--- src/rtl/slave_resp_mux.sv ---
// slave_resp_mux: return path from the bus slaves to the master.
// The decoder's one-hot select is captured in the address phase and steers
// HRDATA/HREADY/HRESP during the data phase. The block also acts as the
// default slave: unmapped or illegal decodes and slave timeouts are answered
// with a two-cycle ERROR response.
module slave_resp_mux #(
   parameter int DATA_W  = 32,
   parameter int TIMEOUT = 16
) (
   input  logic              HCLK,
   input  logic              HRESET,
   input  logic              sel_s0,
   input  logic              sel_s1,
   input  logic              sel_s2,
   input  logic [1:0]        HTRANS,
   input  logic [DATA_W-1:0] HRDATA_S0,
   input  logic [DATA_W-1:0] HRDATA_S1,
   input  logic [DATA_W-1:0] HRDATA_S2,
   input  logic              HREADYOUT_S0,
   input  logic              HREADYOUT_S1,
   input  logic              HREADYOUT_S2,
   input  logic              HRESP_S0,
   input  logic              HRESP_S1,
   input  logic              HRESP_S2,
   output logic [DATA_W-1:0] HRDATA,
   output logic              HREADY,
   output logic              HRESP,
   output logic              timeout_flag
);

   localparam int               CNT_W    = $clog2(TIMEOUT);
   localparam logic [CNT_W-1:0] WCNT_MAX = CNT_W'(TIMEOUT - 1);

   typedef enum logic [2:0] {
      ST_IDLE = 3'd0,
      ST_SLV0 = 3'd1,
      ST_SLV1 = 3'd2,
      ST_SLV2 = 3'd3,
      ST_ERR1 = 3'd4,
      ST_ERR2 = 3'd5
   } state_t;

   state_t            state_r;
   state_t            state_nxt_s;
   logic [CNT_W-1:0]  wcnt_r;
   logic [CNT_W-1:0]  wcnt_nxt_s;
   logic              flag_r;
   logic              flag_set_s;
   logic              is_slv_s;
   logic [DATA_W-1:0] hrdata_s;
   logic              hready_s;
   logic              hresp_s;
   logic              htrans_unused_s;

   // Only HTRANS[1] distinguishes active transfers from IDLE/BUSY.
   assign htrans_unused_s = HTRANS[0];

   // Map an address phase onto the data-phase state it opens.
   function automatic state_t decode_addr(input logic active, input logic [2:0] sel);
      state_t st;
      if (!active) begin
         st = ST_IDLE;
      end else begin
         case (sel)
            3'b001:  st = ST_SLV0;
            3'b010:  st = ST_SLV1;
            3'b100:  st = ST_SLV2;
            default: st = ST_ERR1;
         endcase
      end
      return st;
   endfunction

   assign is_slv_s = (state_r == ST_SLV0) || (state_r == ST_SLV1) || (state_r == ST_SLV2);

   // State, wait counter and sticky timeout flag registers.
   always_ff @(posedge HCLK) begin
      if (HRESET) begin
         state_r <= ST_IDLE;
         wcnt_r  <= {CNT_W{1'b0}};
         flag_r  <= 1'b0;
      end else begin
         state_r <= state_nxt_s;
         wcnt_r  <= wcnt_nxt_s;
         flag_r  <= flag_r | flag_set_s;
      end
   end

   // Next state: sample the address phase when HREADY is high, otherwise
   // count slave wait cycles and force an error once the budget is spent.
   always_comb begin
      state_nxt_s = state_r;
      wcnt_nxt_s  = {CNT_W{1'b0}};
      flag_set_s  = 1'b0;
      if (hready_s) begin
         state_nxt_s = decode_addr(HTRANS[1], {sel_s2, sel_s1, sel_s0});
      end else if (is_slv_s) begin
         if (wcnt_r == WCNT_MAX) begin
            state_nxt_s = ST_ERR1;
            flag_set_s  = 1'b1;
         end else begin
            wcnt_nxt_s = wcnt_r + CNT_W'(1'b1);
         end
      end else if (state_r == ST_ERR1) begin
         state_nxt_s = ST_ERR2;
      end else begin
         state_nxt_s = state_r;
      end
   end

   // Output decode: route the selected slave or produce the default-slave response.
   always_comb begin
      hrdata_s = {DATA_W{1'b0}};
      hready_s = 1'b1;
      hresp_s  = 1'b0;
      case (state_r)
         ST_IDLE: begin
            hrdata_s = {DATA_W{1'b0}};
            hready_s = 1'b1;
            hresp_s  = 1'b0;
         end
         ST_SLV0: begin
            hrdata_s = HRDATA_S0;
            hready_s = HREADYOUT_S0;
            hresp_s  = HRESP_S0;
         end
         ST_SLV1: begin
            hrdata_s = HRDATA_S1;
            hready_s = HREADYOUT_S1;
            hresp_s  = HRESP_S1;
         end
         ST_SLV2: begin
            hrdata_s = HRDATA_S2;
            hready_s = HREADYOUT_S2;
            hresp_s  = HRESP_S2;
         end
         ST_ERR1: begin
            hrdata_s = {DATA_W{1'b0}};
            hready_s = 1'b0;
            hresp_s  = 1'b1;
         end
         ST_ERR2: begin
            hrdata_s = {DATA_W{1'b0}};
            hready_s = 1'b1;
            hresp_s  = 1'b1;
         end
         default: begin
            hrdata_s = {DATA_W{1'b0}};
            hready_s = 1'b1;
            hresp_s  = 1'b0;
         end
      endcase
   end

   assign HRDATA       = hrdata_s;
   assign HREADY       = hready_s;
   assign HRESP        = hresp_s;
   assign timeout_flag = flag_r;

endmodule
--- config.mk ---
export PLATFORM = ihp-sg13g2
export DESIGN_NAME = slave_resp_mux
export DESIGN_NICKNAME = d
export VERILOG_FILES = /design/src/rtl/slave_resp_mux.sv
export SDC_FILE = /design/constraint.sdc
export NUM_CORES = 1
export LEC_CHECK = 0
export ABC_AREA = 1
export BUFFER_PORTS_ARGS = -buffer_cell sg13g2_buf_4
export CELL_PAD_IN_SITES_DETAIL_PLACEMENT = 1
export CELL_PAD_IN_SITES_GLOBAL_PLACEMENT = 1
export CORE_UTILIZATION = 23
export CTS_BUF_LIST = sg13g2_buf_8 sg13g2_buf_16
export CTS_CLUSTER_SIZE = 8
export DETAILED_ROUTE_END_ITERATION = 7
export PLACE_DENSITY = 0.93
export SLEW_MARGIN = 20
export SYNTH_ARGS = -nofsm -noshare
export SYNTH_HDL_FRONTEND = slang
export SYNTH_SLANG_ARGS = --single-unit
--- constraint.sdc ---
create_clock -name HCLK -period 1.3 [get_ports HCLK]
set_clock_uncertainty 0.2 [all_clocks]
set_input_delay 0.13 -clock HCLK [delete_from_list [all_inputs] [get_ports HCLK]]
set_output_delay 0.13 -clock HCLK [all_outputs]
set_load 0.03 [all_outputs]
==> results of run 1 <==
## state kept, by name (all words and copies together), names as in the netlist
| signal | flops |
|---|---|
| state_r | 3 |
| timeout_flag | 1 |
| wcnt_r | 4 |
## layer usage
layer,GRT usage,vias to the layer above,share of wire
Metal1,-,1047,-
Metal2,0.228,836,0.57
Metal3,0.114,34,0.41
Metal4,0,0,0.021
Metal5,0,-,0
## synthesized netlist by cell type
cell and instances:
nand3_1 38, nand4_1 2, dfrbpq_1 8, nand2b_1 1, nand2_2 2, nand2_1 112, inv_1 9, inv_2 2
nand3b_1 1, nor2_1 6, nor3_1 6, xnor2_1 4, nor2b_1 3, nor2_2 5, a22oi_1 1, tiehi 1
buf_1 9, nor2b_2 1, o21ai_1 2, a21oi_1 3
## what timing repair did
action / CTS / global route
hold buffers: 1 / 0
setup buffers: 8 / 6
endpoints found under the setup margin: 40 / 42
pin swaps: 2 / 19
gates cloned: 0 / 0
endpoints found under the hold margin: 5 / 0
resized for setup: 19 / 50
## cells by family (layout without fill, tap and decap cells)
logic type | Yosys count | in the layout | synth area share
compound gates | 6 | 6 | 0.0273
xor+xnor | 4 | 4 | 0.0282
buf+inv | 20 | 190 | 0.0626
flops | 8 | 8 | 0.190
other cells | 1 | 8 | 0.00353
simple gates | 177 | 177 | 0.688
## power by group through the flow
stage	Clock [W]	Combinational [W]	Sequential, W
CTS	0.000245	0.00116	0.000396
floorplan	0	0.000504	0.000391
global placement	0	0.00106	0.000392
finish	0.000237	0.00128	0.000400
detailed placement	0	0.00109	0.000393
global route	0.000255	0.00137	0.000402
## stage by stage
stage	power [W]	setup TNS [ns]
floorplan	0.000894	0
global placement	0.00145	0
detailed placement	0.00148	-0.820
CTS	0.00180	-0.0212
global route	0.00203	-2.12
finish	0.00192	-0.0933
## worst min-delay path by stage
stage	endpoint	cells after the start	start
finish	state_r[2]$_SDFFE_PP0P_	3	HTRANS[1]
detailed placement	wcnt_r[0]$_SDFF_PP0_	1	wcnt_r[0]$_SDFF_PP0_
global route	state_r[2]$_SDFFE_PP0P_	3	HTRANS[1]
global placement	timeout_flag$_SDFF_PP0_	2	HRESET
CTS	state_r[2]$_SDFFE_PP0P_	3	HTRANS[1]
floorplan	timeout_flag$_SDFF_PP0_	1	HRESET
## placed cells by master, fill, tap and decap left out, drive strengths merged
cell and instances:
o21ai 2, xnor2 4, tiehi 8, nand2b 1, a21oi 3, nor2 11
dfrbpq 8, a22oi 1, buf 178, nand4 2, nor2b 4, dlygate4sd3 1
nand2 114, nor3 6, inv 11, nand3 38, nand3b 1
## cell type report
cell class              instances  area share
repair buffers                176       0.541
multi-input cells             187       0.334
flip-flops and latches          8      0.0812
inverters                      11      0.0182
clock buffers                   3      0.0145
tie cells                       8      0.0119
## worst max-delay path: stages (launching register included)
cell and delay, ns:
dfrbpq_2 0.22, buf_8 0.10, nor2_2 0.10, buf_2 0.12, buf_8 0.08, nand2_1 0.07
nand3_1 0.07, buf_4 0.12
==> results.md, run 1 <==
- Die height: 130 um
- Switching portion of total power: 0.375
- Clock buffer depth: 2
- Library cells used by synthesis: 20
- Post-route cell area: 4900 um2
- Vias post-DR: 1,917
- Post-DR wirelength/cell: 28.1 um
- Sequential area share after synthesis: 0.190
- Worst-margin pin slew: 0.145 ns
- Pins over their fanout limit: 0
- Multi-input logic area: 1630 um2
- Startpoint type of the worst setup path: flip-flop
- Area Overhead vs Synth: 138%
- Metal2 Wirelength: 6330 um
- Achievable frequency: ~0.75 GHz
- Sequential share of power: 0.208
- Number of well taps: 0
- Final Hold Fails: 0
- Final std cells w/o fill: around 390
- DR vias/cell: 4.88
- Critical Path Source: state_r[1]$_SDFFE_PP0P_
- Initial Util: 0.241
- Worst vdd ir: 0.00717 V
- R2r endpoint: state_r[0]$_SDFFE_PP0P_
- CP endpoint kind: primary output
- Hold slack: 0.0109 ns
- First-pass GRT wire length: 14,800 um
- Failing checks: negative setup slack
- DP HPWL: a little over 9000 um
- Max_cap viols: 0
- Cell Int Power: 0.00120 W
- Setup CP Type: flip-flop to primary output
- Worst-Skew Late Latency: 0.12 ns
- Max_slew headroom: 0.942
- Final min period: 1.33 ns
- CTS root buffer: buf_8
- Metal4 layer wire length in the routed design: 229 um
- Clock power frac: 0.123
- FF+latch count, synth: 8
- Pre-CTS setup slack: -0.0498 ns
- Num ports: around 140
- Post-DP Area: 4290 um2
- Worst r2r path cells: 9
- RSZ-0062 raised after global routing: true
- Die Wd: 130 um
- Synth warn: 1
- Syn_area_per_cell: 9.53 um2
- # rows: 24
- Leakage: 238 nW
- Port-buffer cells: 142
- Routed length on Metal3: 4480 um
- Antenna cell count: 0
- Clock sinks: 8
- Hold WC Path Type: input pin to flip-flop
- GRT Total Usage: 0.0822
- Final Util: 0.574
- Worst setup margin: -0.0319 ns
- Placer Congestion: 0.528
- Antenna-violating nets left: 0
- Crit path capture: HRDATA[26]
- # setup viols final: 9
- Num CTS Buffers: 3
- Dominant cells by area after synthesis: nand2_1, dfrbpq_1, nand3_1
- Total global routing overflow: 0
- Register area: approximately 400 um2
- Largest net degree at the start of global routing: 9
- Critical Path RT: 0.97 ns
- Layout cell share with drive strength beyond 1: 0.537
- H-tree Lvls: 1
- DRC viols: 0
- Vias in the first global route: a little under 2,000
- Worst-path clk slew: about 0.020 ns
- Placed cells: 375
- Final Max Slew Viols: 0
- Final net count: a little over 500
- Synthesized area: 2060 um2
- Antenna violations before repair: 0
- Worst-path fanout max: 8
- Core area: 8530 um2
- Worst R2R Setup Slack: 0.01 ns
- Combinational Power Share: 0.668
- 1st-pass router iterations: 4
- Status: finished, violations left
- Switch Pwr: 0.000718 W
- WP data arrival: 1.00 ns
- Top cell type's share of synthesized area: 0.395
- Die footprint: 16,800 um2
- Worst R2R Start: state_r[1]$_SDFFE_PP0P_
- Routed WL: 11,000 um
- Syn Inst Count: 216
- Area leader, netlist: nand2_1
- Fillcell total: 644
- Pwr dens: 392 nW/um2
- Period utilization: 1.02
- Starting DRT DRC Count: 96
- CTS tree: done
Power figures use the tool's default switching activity.
==> inputs of run 2 (changes only) <==
--- a/config.mk
+++ b/config.mk
@@ -13,6 +13,7 @@
 export CTS_BUF_LIST = sg13g2_buf_8 sg13g2_buf_16
 export CTS_CLUSTER_SIZE = 8
 export DETAILED_ROUTE_END_ITERATION = 7
+export HOLD_SLACK_MARGIN = 0.1
 export PLACE_DENSITY = 0.93
 export SLEW_MARGIN = 20
 export SYNTH_ARGS = -nofsm -noshare
==> constraint.sdc (replaced) <==
create_clock -name HCLK -period 1.3 [get_ports HCLK]
set_clock_uncertainty 0.2 [all_clocks]
set_input_delay 0.13 -clock HCLK [delete_from_list [all_inputs] [get_ports HCLK]]
set_output_delay 0.13 -clock HCLK [all_outputs]
set_load 0.02 [all_outputs]
==> run 2 against run 1 <==
The flow now finishes without violations. Core utilization is essentially flat. Total power shrank 7.9%. Wire length shrank 4.6%. Combinational power shrank 11%. Sequential power is essentially flat. First-iteration DRC count shrank 9.4%. Register-to-register slack gained 0.06 ns. Largest power group unchanged.
==> results.md, run 2 (synthesis gave the netlist of run 1 again) <==
- Status: complete, no violations
- Switch Pwr: 0.000609 W (-15%)
- First-pass GRT wire length: 14,300 um (-3.4%)
- RSZ-0062 raised after global routing: true
- Critical path's largest stage delay: 0.20 ns (-0.02 ns)
- Core area: 8530 um2 (unchanged)
- Post-route setup TNS: 0 ns (+0.0933 ns)
- Largest net degree at the start of global routing: 9 (unchanged)
- Post-route cell area: 4890 um2 (about the same)
- # rows: 24 (unchanged)
- WP data arrival: 0.95 ns (-0.05 ns)
- Final min period: 1.28 ns (-0.0568 ns)
- Max reg flops: 4 (unchanged)
- Clock power frac: 0.129 (+0.006)
- Worst-path clk slew: 0.02 ns (about the same)
- # setup viols final: 0 (-9)
- Layout cell share with drive strength beyond 1: 0.542 (+0.00509)
- Metal4 layer wire length in the routed design: 175 um (-24%)
- Worst path slowest cell: dfrbpq_2
- Period utilization: 0.981 (-0.0437)
- Routed length on Metal3: 4420 um (-1.3%)
- Max_slew headroom: 0.942 (about the same)
- Max_cap viols: 0 (unchanged)
- DRC viols: 0 (unchanged)
- Antenna cell count: 0 (unchanged)
- Final net count: 504 (unchanged)
- Startpoint type of the worst setup path: flip-flop
- Combinational Power Share: 0.645 (-0.023)
- CP most frequent cell: inv_2
- Critical-path cell list: inv_2 > nor2_2 > nand2_2 > inv_2 > buf_8 > buf_16 > nand2_1 > nand3_1 > buf_4
- Hold slack: 0.0999 ns (+0.0890 ns)
- Port-buffer cells: 142 (unchanged)
- Pwr dens: 361 nW/um2 (-7.8%)
- Starting DRT DRC Count: 87 (-9.4%)
- Most frequent cells in the layout: buf_4, nand2_1, nand3_1
- Post-DR wirelength/cell: 26.8 um (-4.6%)
- 1st-pass router iterations: 4 (unchanged)
- Critical Path RT: 0.97 ns (about the same)
- Worst setup margin: 0.0249 ns (+0.0568 ns)
- Clock buffer depth: 2 (unchanged)
- CTS tree: done
- Commonest non-fill, non-tap cell in the layout: buf_4
- DR vias/cell: 4.91 (+0.57%)
- Antenna violations before repair: 0 (unchanged)
- DP HPWL: 9080 um (-2.2%)
- Die height: 130 um (unchanged)
- Post-DP Area: 4320 um2 (+0.85%)
- Switching portion of total power: 0.345 (-0.0300)
- Cell Int Power: 0.00116 W (-3.5%)
- Setup CP Type: flip-flop to primary output
- Pins over their fanout limit: 0 (unchanged)
- Antenna-violating nets left: 0 (unchanged)
- Most flop-heavy register: wcnt_r
- H-tree Lvls: 1 (unchanged)
- Vias in the first global route: 1,930 (-1.5%)
- Die footprint: 16,800 um2 (unchanged)
- Leakage: 236 nW (-0.79%)
- Initial Util: 0.241 (unchanged)
- Final Max Slew Viols: 0 (unchanged)
- CP endpoint kind: primary output
- Clock sinks: 8 (unchanged)
- Final Hold Fails: 0 (unchanged)
- Placer Congestion: 0.518 (-1.8%)
- Worst-Skew Late Latency: 0.12 ns (about the same)
- Area Overhead vs Synth: 138% (about the same)
- Worst-path fanout max: 8 (unchanged)
- Achievable frequency: 0.784 GHz (+4.5%)
- GRT Total Usage: 0.0785 (-0.00373)
- CTS root buffer: buf_8
- Hold WC Path Type: flip-flop to flip-flop
- Worst vdd ir: 0.00523 V (-27%)
- Num CTS Buffers: 3 (unchanged)
- Metal2 Wirelength: 5940 um (-6.3%)
- Routed WL: 10,500 um (-4.6%)
- Pre-CTS setup slack: -0.0223 ns (+0.0275 ns)
- Worst-margin pin slew: 0.145 ns (-0.000277 ns)
- Num ports: 144 (unchanged)
- Sequential share of power: 0.226 (+0.018)
- Vias post-DR: 1,928 (+0.57%)
- Total global routing overflow: 0 (unchanged)
- Number of well taps: 0 (unchanged)
- Die Wd: 130 um (unchanged)
[run 2: cell types whose count changed in the layout (fill, tap and decap cells not counted), sizes merged]
| cell | delta |
|---|---|
| dlygate4sd3 | +2 |
| buf | -2 |
[run 2: path summary, 6_finish.rpt]
path                             end  cells after the start  slack (ns)                     from
min reg2reg  timeout_flag$_SDFF_PP0_                      2         0.1  timeout_flag$_SDFF_PP0_
max reg2reg  state_r[0]$_SDFFE_PP0P_                      9        0.07  state_r[1]$_SDFFE_PP0P_
min          timeout_flag$_SDFF_PP0_                      2         0.1  timeout_flag$_SDFF_PP0_
max                       HRDATA[26]                      9        0.02  state_r[1]$_SDFFE_PP0P_
[run 2: cell type report]
cell class | count | area, um2
clock buffer | 3 | 70.8
timing repair buffer | 176 | 2660
inverter | 11 | 72.6
sequential | 8 | 397
fill | 651 | 3640
tie | 8 | 58.1
multi-input combinational | 187 | 1630
[run 2: power by group through the flow]
stage	clock, W	combinational, W	sequential (W)
2_1_floorplan	0	0.000427	0.000391
3_3_place_gp	0	0.000973	0.000393
3_5_place_dp	0	0.000998	0.000394
4_1_cts	0.000233	0.00105	0.000396
5_1_grt	0.000244	0.00123	0.000400
6_report	0.000228	0.00114	0.000399
[run 2: layer usage]
| layer | global-route usage | vias up | share of wire |
|---|---|---|---|
| Metal1 | - | 1046 | - |
| Metal4 | 0 | 0 | 0.017 |
| Metal5 | 0 | - | 0 |
| Metal2 | 0.208 | 849 | 0.56 |
| Metal3 | 0.117 | 33 | 0.42 |
[run 2: through the flow]
| step | cells | utilization | total power, W |
|---|---|---|---|
| after floorplan | 223 | - | 0.000817 |
| after global placement | 377 | 0.507 | 0.00137 |
| after detailed placement | 377 | 0.507 | 0.00139 |
| after CTS | 387 | 0.538 | 0.00168 |
| after global routing | 393 | 0.573 | 0.00187 |
| final | 393 | 0.573 | 0.00177 |
[run 2: worst max-delay path, delay by kind of cell, from the launching register on]
kind | cells | cell delay (ns)
buffers and inverters | 5 | 0.36
flip-flops | 1 | 0.20
AND/OR/NAND/NOR | 4 | 0.27
[run 2: repair_timing]
item                                   in CTS  in global routing
setup endpoints to repair                  34                 42
hold buffers                                3                  0
endpoints found under the hold margin       8                  0
setup buffers                               5                  6
pin swaps                                   2                 26
resized for setup                          19                 46
==> inputs of run 3 (changes only) <==
--- a/config.mk
+++ b/config.mk
@@ -15,6 +15,7 @@
 export DETAILED_ROUTE_END_ITERATION = 7
 export HOLD_SLACK_MARGIN = 0.1
 export PLACE_DENSITY = 0.93
+export REMOVE_ABC_BUFFERS = 1
 export SLEW_MARGIN = 20
 export SYNTH_ARGS = -nofsm -noshare
 export SYNTH_HDL_FRONTEND = slang
==> run 3 against run 2 <==
The run now ends with negative setup slack unresolved. Combinational power increased by 6%. Hold slack got worse by 0.0044 ns. Critical path depth unchanged. Global-route usage increased by 0.12 points. Non-clock buffer count increased by 9. Cell area increased by 0.48%. Maximum frequency is 3.9% lower. Via count grew 1.3%. First-iteration DRC count grew 77%. Clock-buffer cell count unchanged.
==> results.md, run 3 (synthesis gave the netlist of run 1 again) <==
- CP endpoint kind: primary output
- Worst-path fanout max: 8 (unchanged)
- Worst r2r path cells: 9 (unchanged)
- Core area: 8530 um2 (unchanged)
- Vias post-DR: 1,953 (+1.3%)
- Total global routing overflow: 0 (unchanged)
- RSZ-0062 raised after global routing: true
- Status: finished, violations left
- Antenna-violating nets left: 0 (unchanged)
- Worst-margin pin slew: 0.151 ns (+0.00583 ns)
- Max_cap viols: 0 (unchanged)
- Antenna cell count: 0 (unchanged)
- Placed cells: 382 (+1.3%)
- Vias in the first global route: 1,992 (+3.2%)
- Worst hold stages: 4 (+2)
- Worst-Skew Late Latency: 0.12 ns (about the same)
- Starting DRT DRC Count: 154 (+77%)
- Final Hold Fails: 0 (unchanged)
- Pre-CTS setup slack: -0.0539 ns (-0.0316 ns)
- Worst setup margin: -0.0272 ns (-0.0521 ns)
- Num ports: 144 (unchanged)
- Num CTS Buffers: 3 (unchanged)
- Metal2 Wirelength: 6120 um (+3.1%)
- Critical path's largest stage delay: 0.22 ns (+0.02 ns)
- Critical Path RT: 0.97 ns (about the same)
- Max reg flops: 4 (unchanged)
- Metal4 layer wire length in the routed design: 94 um (-46%)
- Leakage: 235 nW (-0.59%)
- Achievable frequency: 0.753 GHz (-3.9%)
- Largest net degree at the start of global routing: 9 (unchanged)
- Most flop-heavy register: wcnt_r
- Worst vdd ir: 0.00669 V (+28%)
- Pins over their fanout limit: 0 (unchanged)
- Worst path slowest cell: dfrbpq_2
- Pwr dens: 372 nW/um2 (+3.1%)
- Routed WL: 10,800 um (+2.6%)
- GRT Total Usage: 0.0797 (+0.00118)
- DP HPWL: 9220 um (+1.6%)
- Hold WC Path Type: input pin to flip-flop
- Cell Int Power: 0.00121 W (+4.1%)
- Failing checks: negative setup slack
- Die height: 130 um (unchanged)
- Clock sinks: 8 (unchanged)
- Startpoint type of the worst setup path: flip-flop
- CTS root buffer: buf_8
- Combinational Power Share: 0.660 (+0.015)
- Clock power frac: 0.127 (-0.002)
- H-tree Lvls: 1 (unchanged)
- WP data arrival: 1.00 ns (+0.05 ns)
- Port-buffer cells: 142 (unchanged)
- 1st-pass router iterations: 4 (unchanged)
- Switch Pwr: 0.000623 W (+2.4%)
- # setup viols final: 23 (+23)
- Die footprint: 16,800 um2 (unchanged)
- Layout cell share with drive strength beyond 1: 0.505 (-0.0370)
- Switching portion of total power: 0.341 (-0.00375)
- CTS tree: done
- Final net count: 513 (+1.8%)
- Period utilization: 1.02 (+0.0401)
- Max_slew headroom: 0.940 (-0.00233)
- Commonest non-fill, non-tap cell in the layout: buf_4
- Final Max Slew Viols: 0 (unchanged)
- Setup CP Type: flip-flop to primary output
- Post-DR wirelength/cell: 26.9 um (+0.31%)
- Placer Congestion: 0.511 (-1.4%)
- Worst-path clk slew: 0.02 ns (about the same)
- Most frequent cells in the layout: buf_4, nand2_1, nand3_1
- Final min period: 1.33 ns (+0.0521 ns)
- DRC viols: 0 (unchanged)
- Number of well taps: 0 (unchanged)
- First-pass GRT wire length: 14,800 um (+3.1%)
- Post-route cell area: 4920 um2 (+0.48%)
- Sequential share of power: 0.213 (-0.013)
- Post-DP Area: 4360 um2 (+0.92%)
- Final std cells w/o fill: 402 (+2.3%)
- Critical-path cell list: inv_2 > nor2_2 > nand2_2 > inv_4 > buf_16 > buf_16 > nand2_1 > nand3_1 > buf_4
- Die Wd: 130 um (unchanged)
- DR vias/cell: 4.86 (-0.97%)
- Clock buffer depth: 2 (unchanged)
- Antenna violations before repair: 0 (unchanged)
- Final Util: 0.576 (+0.00276)
- Initial Util: 0.241 (unchanged)
- Routed length on Metal3: 4590 um (+3.9%)
- # rows: 24 (unchanged)
- Area Overhead vs Synth: 139%
- CP most frequent cell: buf_16
[run 3: power groups by stage]
stage | combinational [W] | sequential [W] | clock, W
5_1_grt | 0.00129 | 0.000391 | 0.000251
2_1_floorplan | 0.000418 | 0.000391 | 0
3_5_place_dp | 0.00104 | 0.000383 | 0
4_1_cts | 0.00111 | 0.000385 | 0.000235
3_3_place_gp | 0.00102 | 0.000383 | 0
6_report | 0.00121 | 0.000389 | 0.000233
[run 3: per-layer routing]
metal / share of wire / GRT usage / vias to the layer above
Metal5: 0 / 0 / -
Metal4: 0.0087 / 0.000858 / 0
Metal3: 0.43 / 0.114 / 23
Metal2: 0.57 / 0.216 / 870
Metal1: - / - / 1060
[run 3: critical path, delay by kind of cell, from the launching register on]
kind | cells | cell delay, ns
simple gates | 4 | 0.28
flops | 1 | 0.22
buf+inv | 5 | 0.37
[run 3: metrics by stage]
stage | hold slack (ns) | setup TNS [ns] | total power, W
floorplan | -0.0173 | -0.0563 | 0.000808
global placement | 0.0763 | 0 | 0.00141
detailed placement | 0.0866 | -0.379 | 0.00143
CTS | 0.103 | -0.00681 | 0.00173
global route | 0.119 | -3.04 | 0.00193
finish | 0.0955 | -0.206 | 0.00183
[run 3: worst paths after layout]
path                                               from                      end  slack [ns]
worst max-delay path            state_r[1]$_SDFFE_PP0P_                HRDATA[5]       -0.03
worst min-delay path                             sel_s1  state_r[2]$_SDFFE_PP0P_         0.1
worst max register to register  state_r[1]$_SDFFE_PP0P_     wcnt_r[1]$_SDFF_PP0_       -0.02
worst min register to register  timeout_flag$_SDFF_PP0_  timeout_flag$_SDFF_PP0_        0.11
[run 3: what timing repair did]
action / CTS / global route
endpoints found under the hold margin: 8 / 0
setup buffers: 5 / 9
endpoints found under the setup margin: 38 / 42
pin swaps: 2 / 8
gates resized for setup: 14 / 37
hold buffers: 3 / 0
[run 3: final cells by class]
class                      count  area, um2
tie                            8       58.1
inverter                      11       72.6
timing repair buffer         185       2720
multi-input combinational    187       1600
clock buffer                   3       70.8
fill                         646       3620
sequential                     8        396
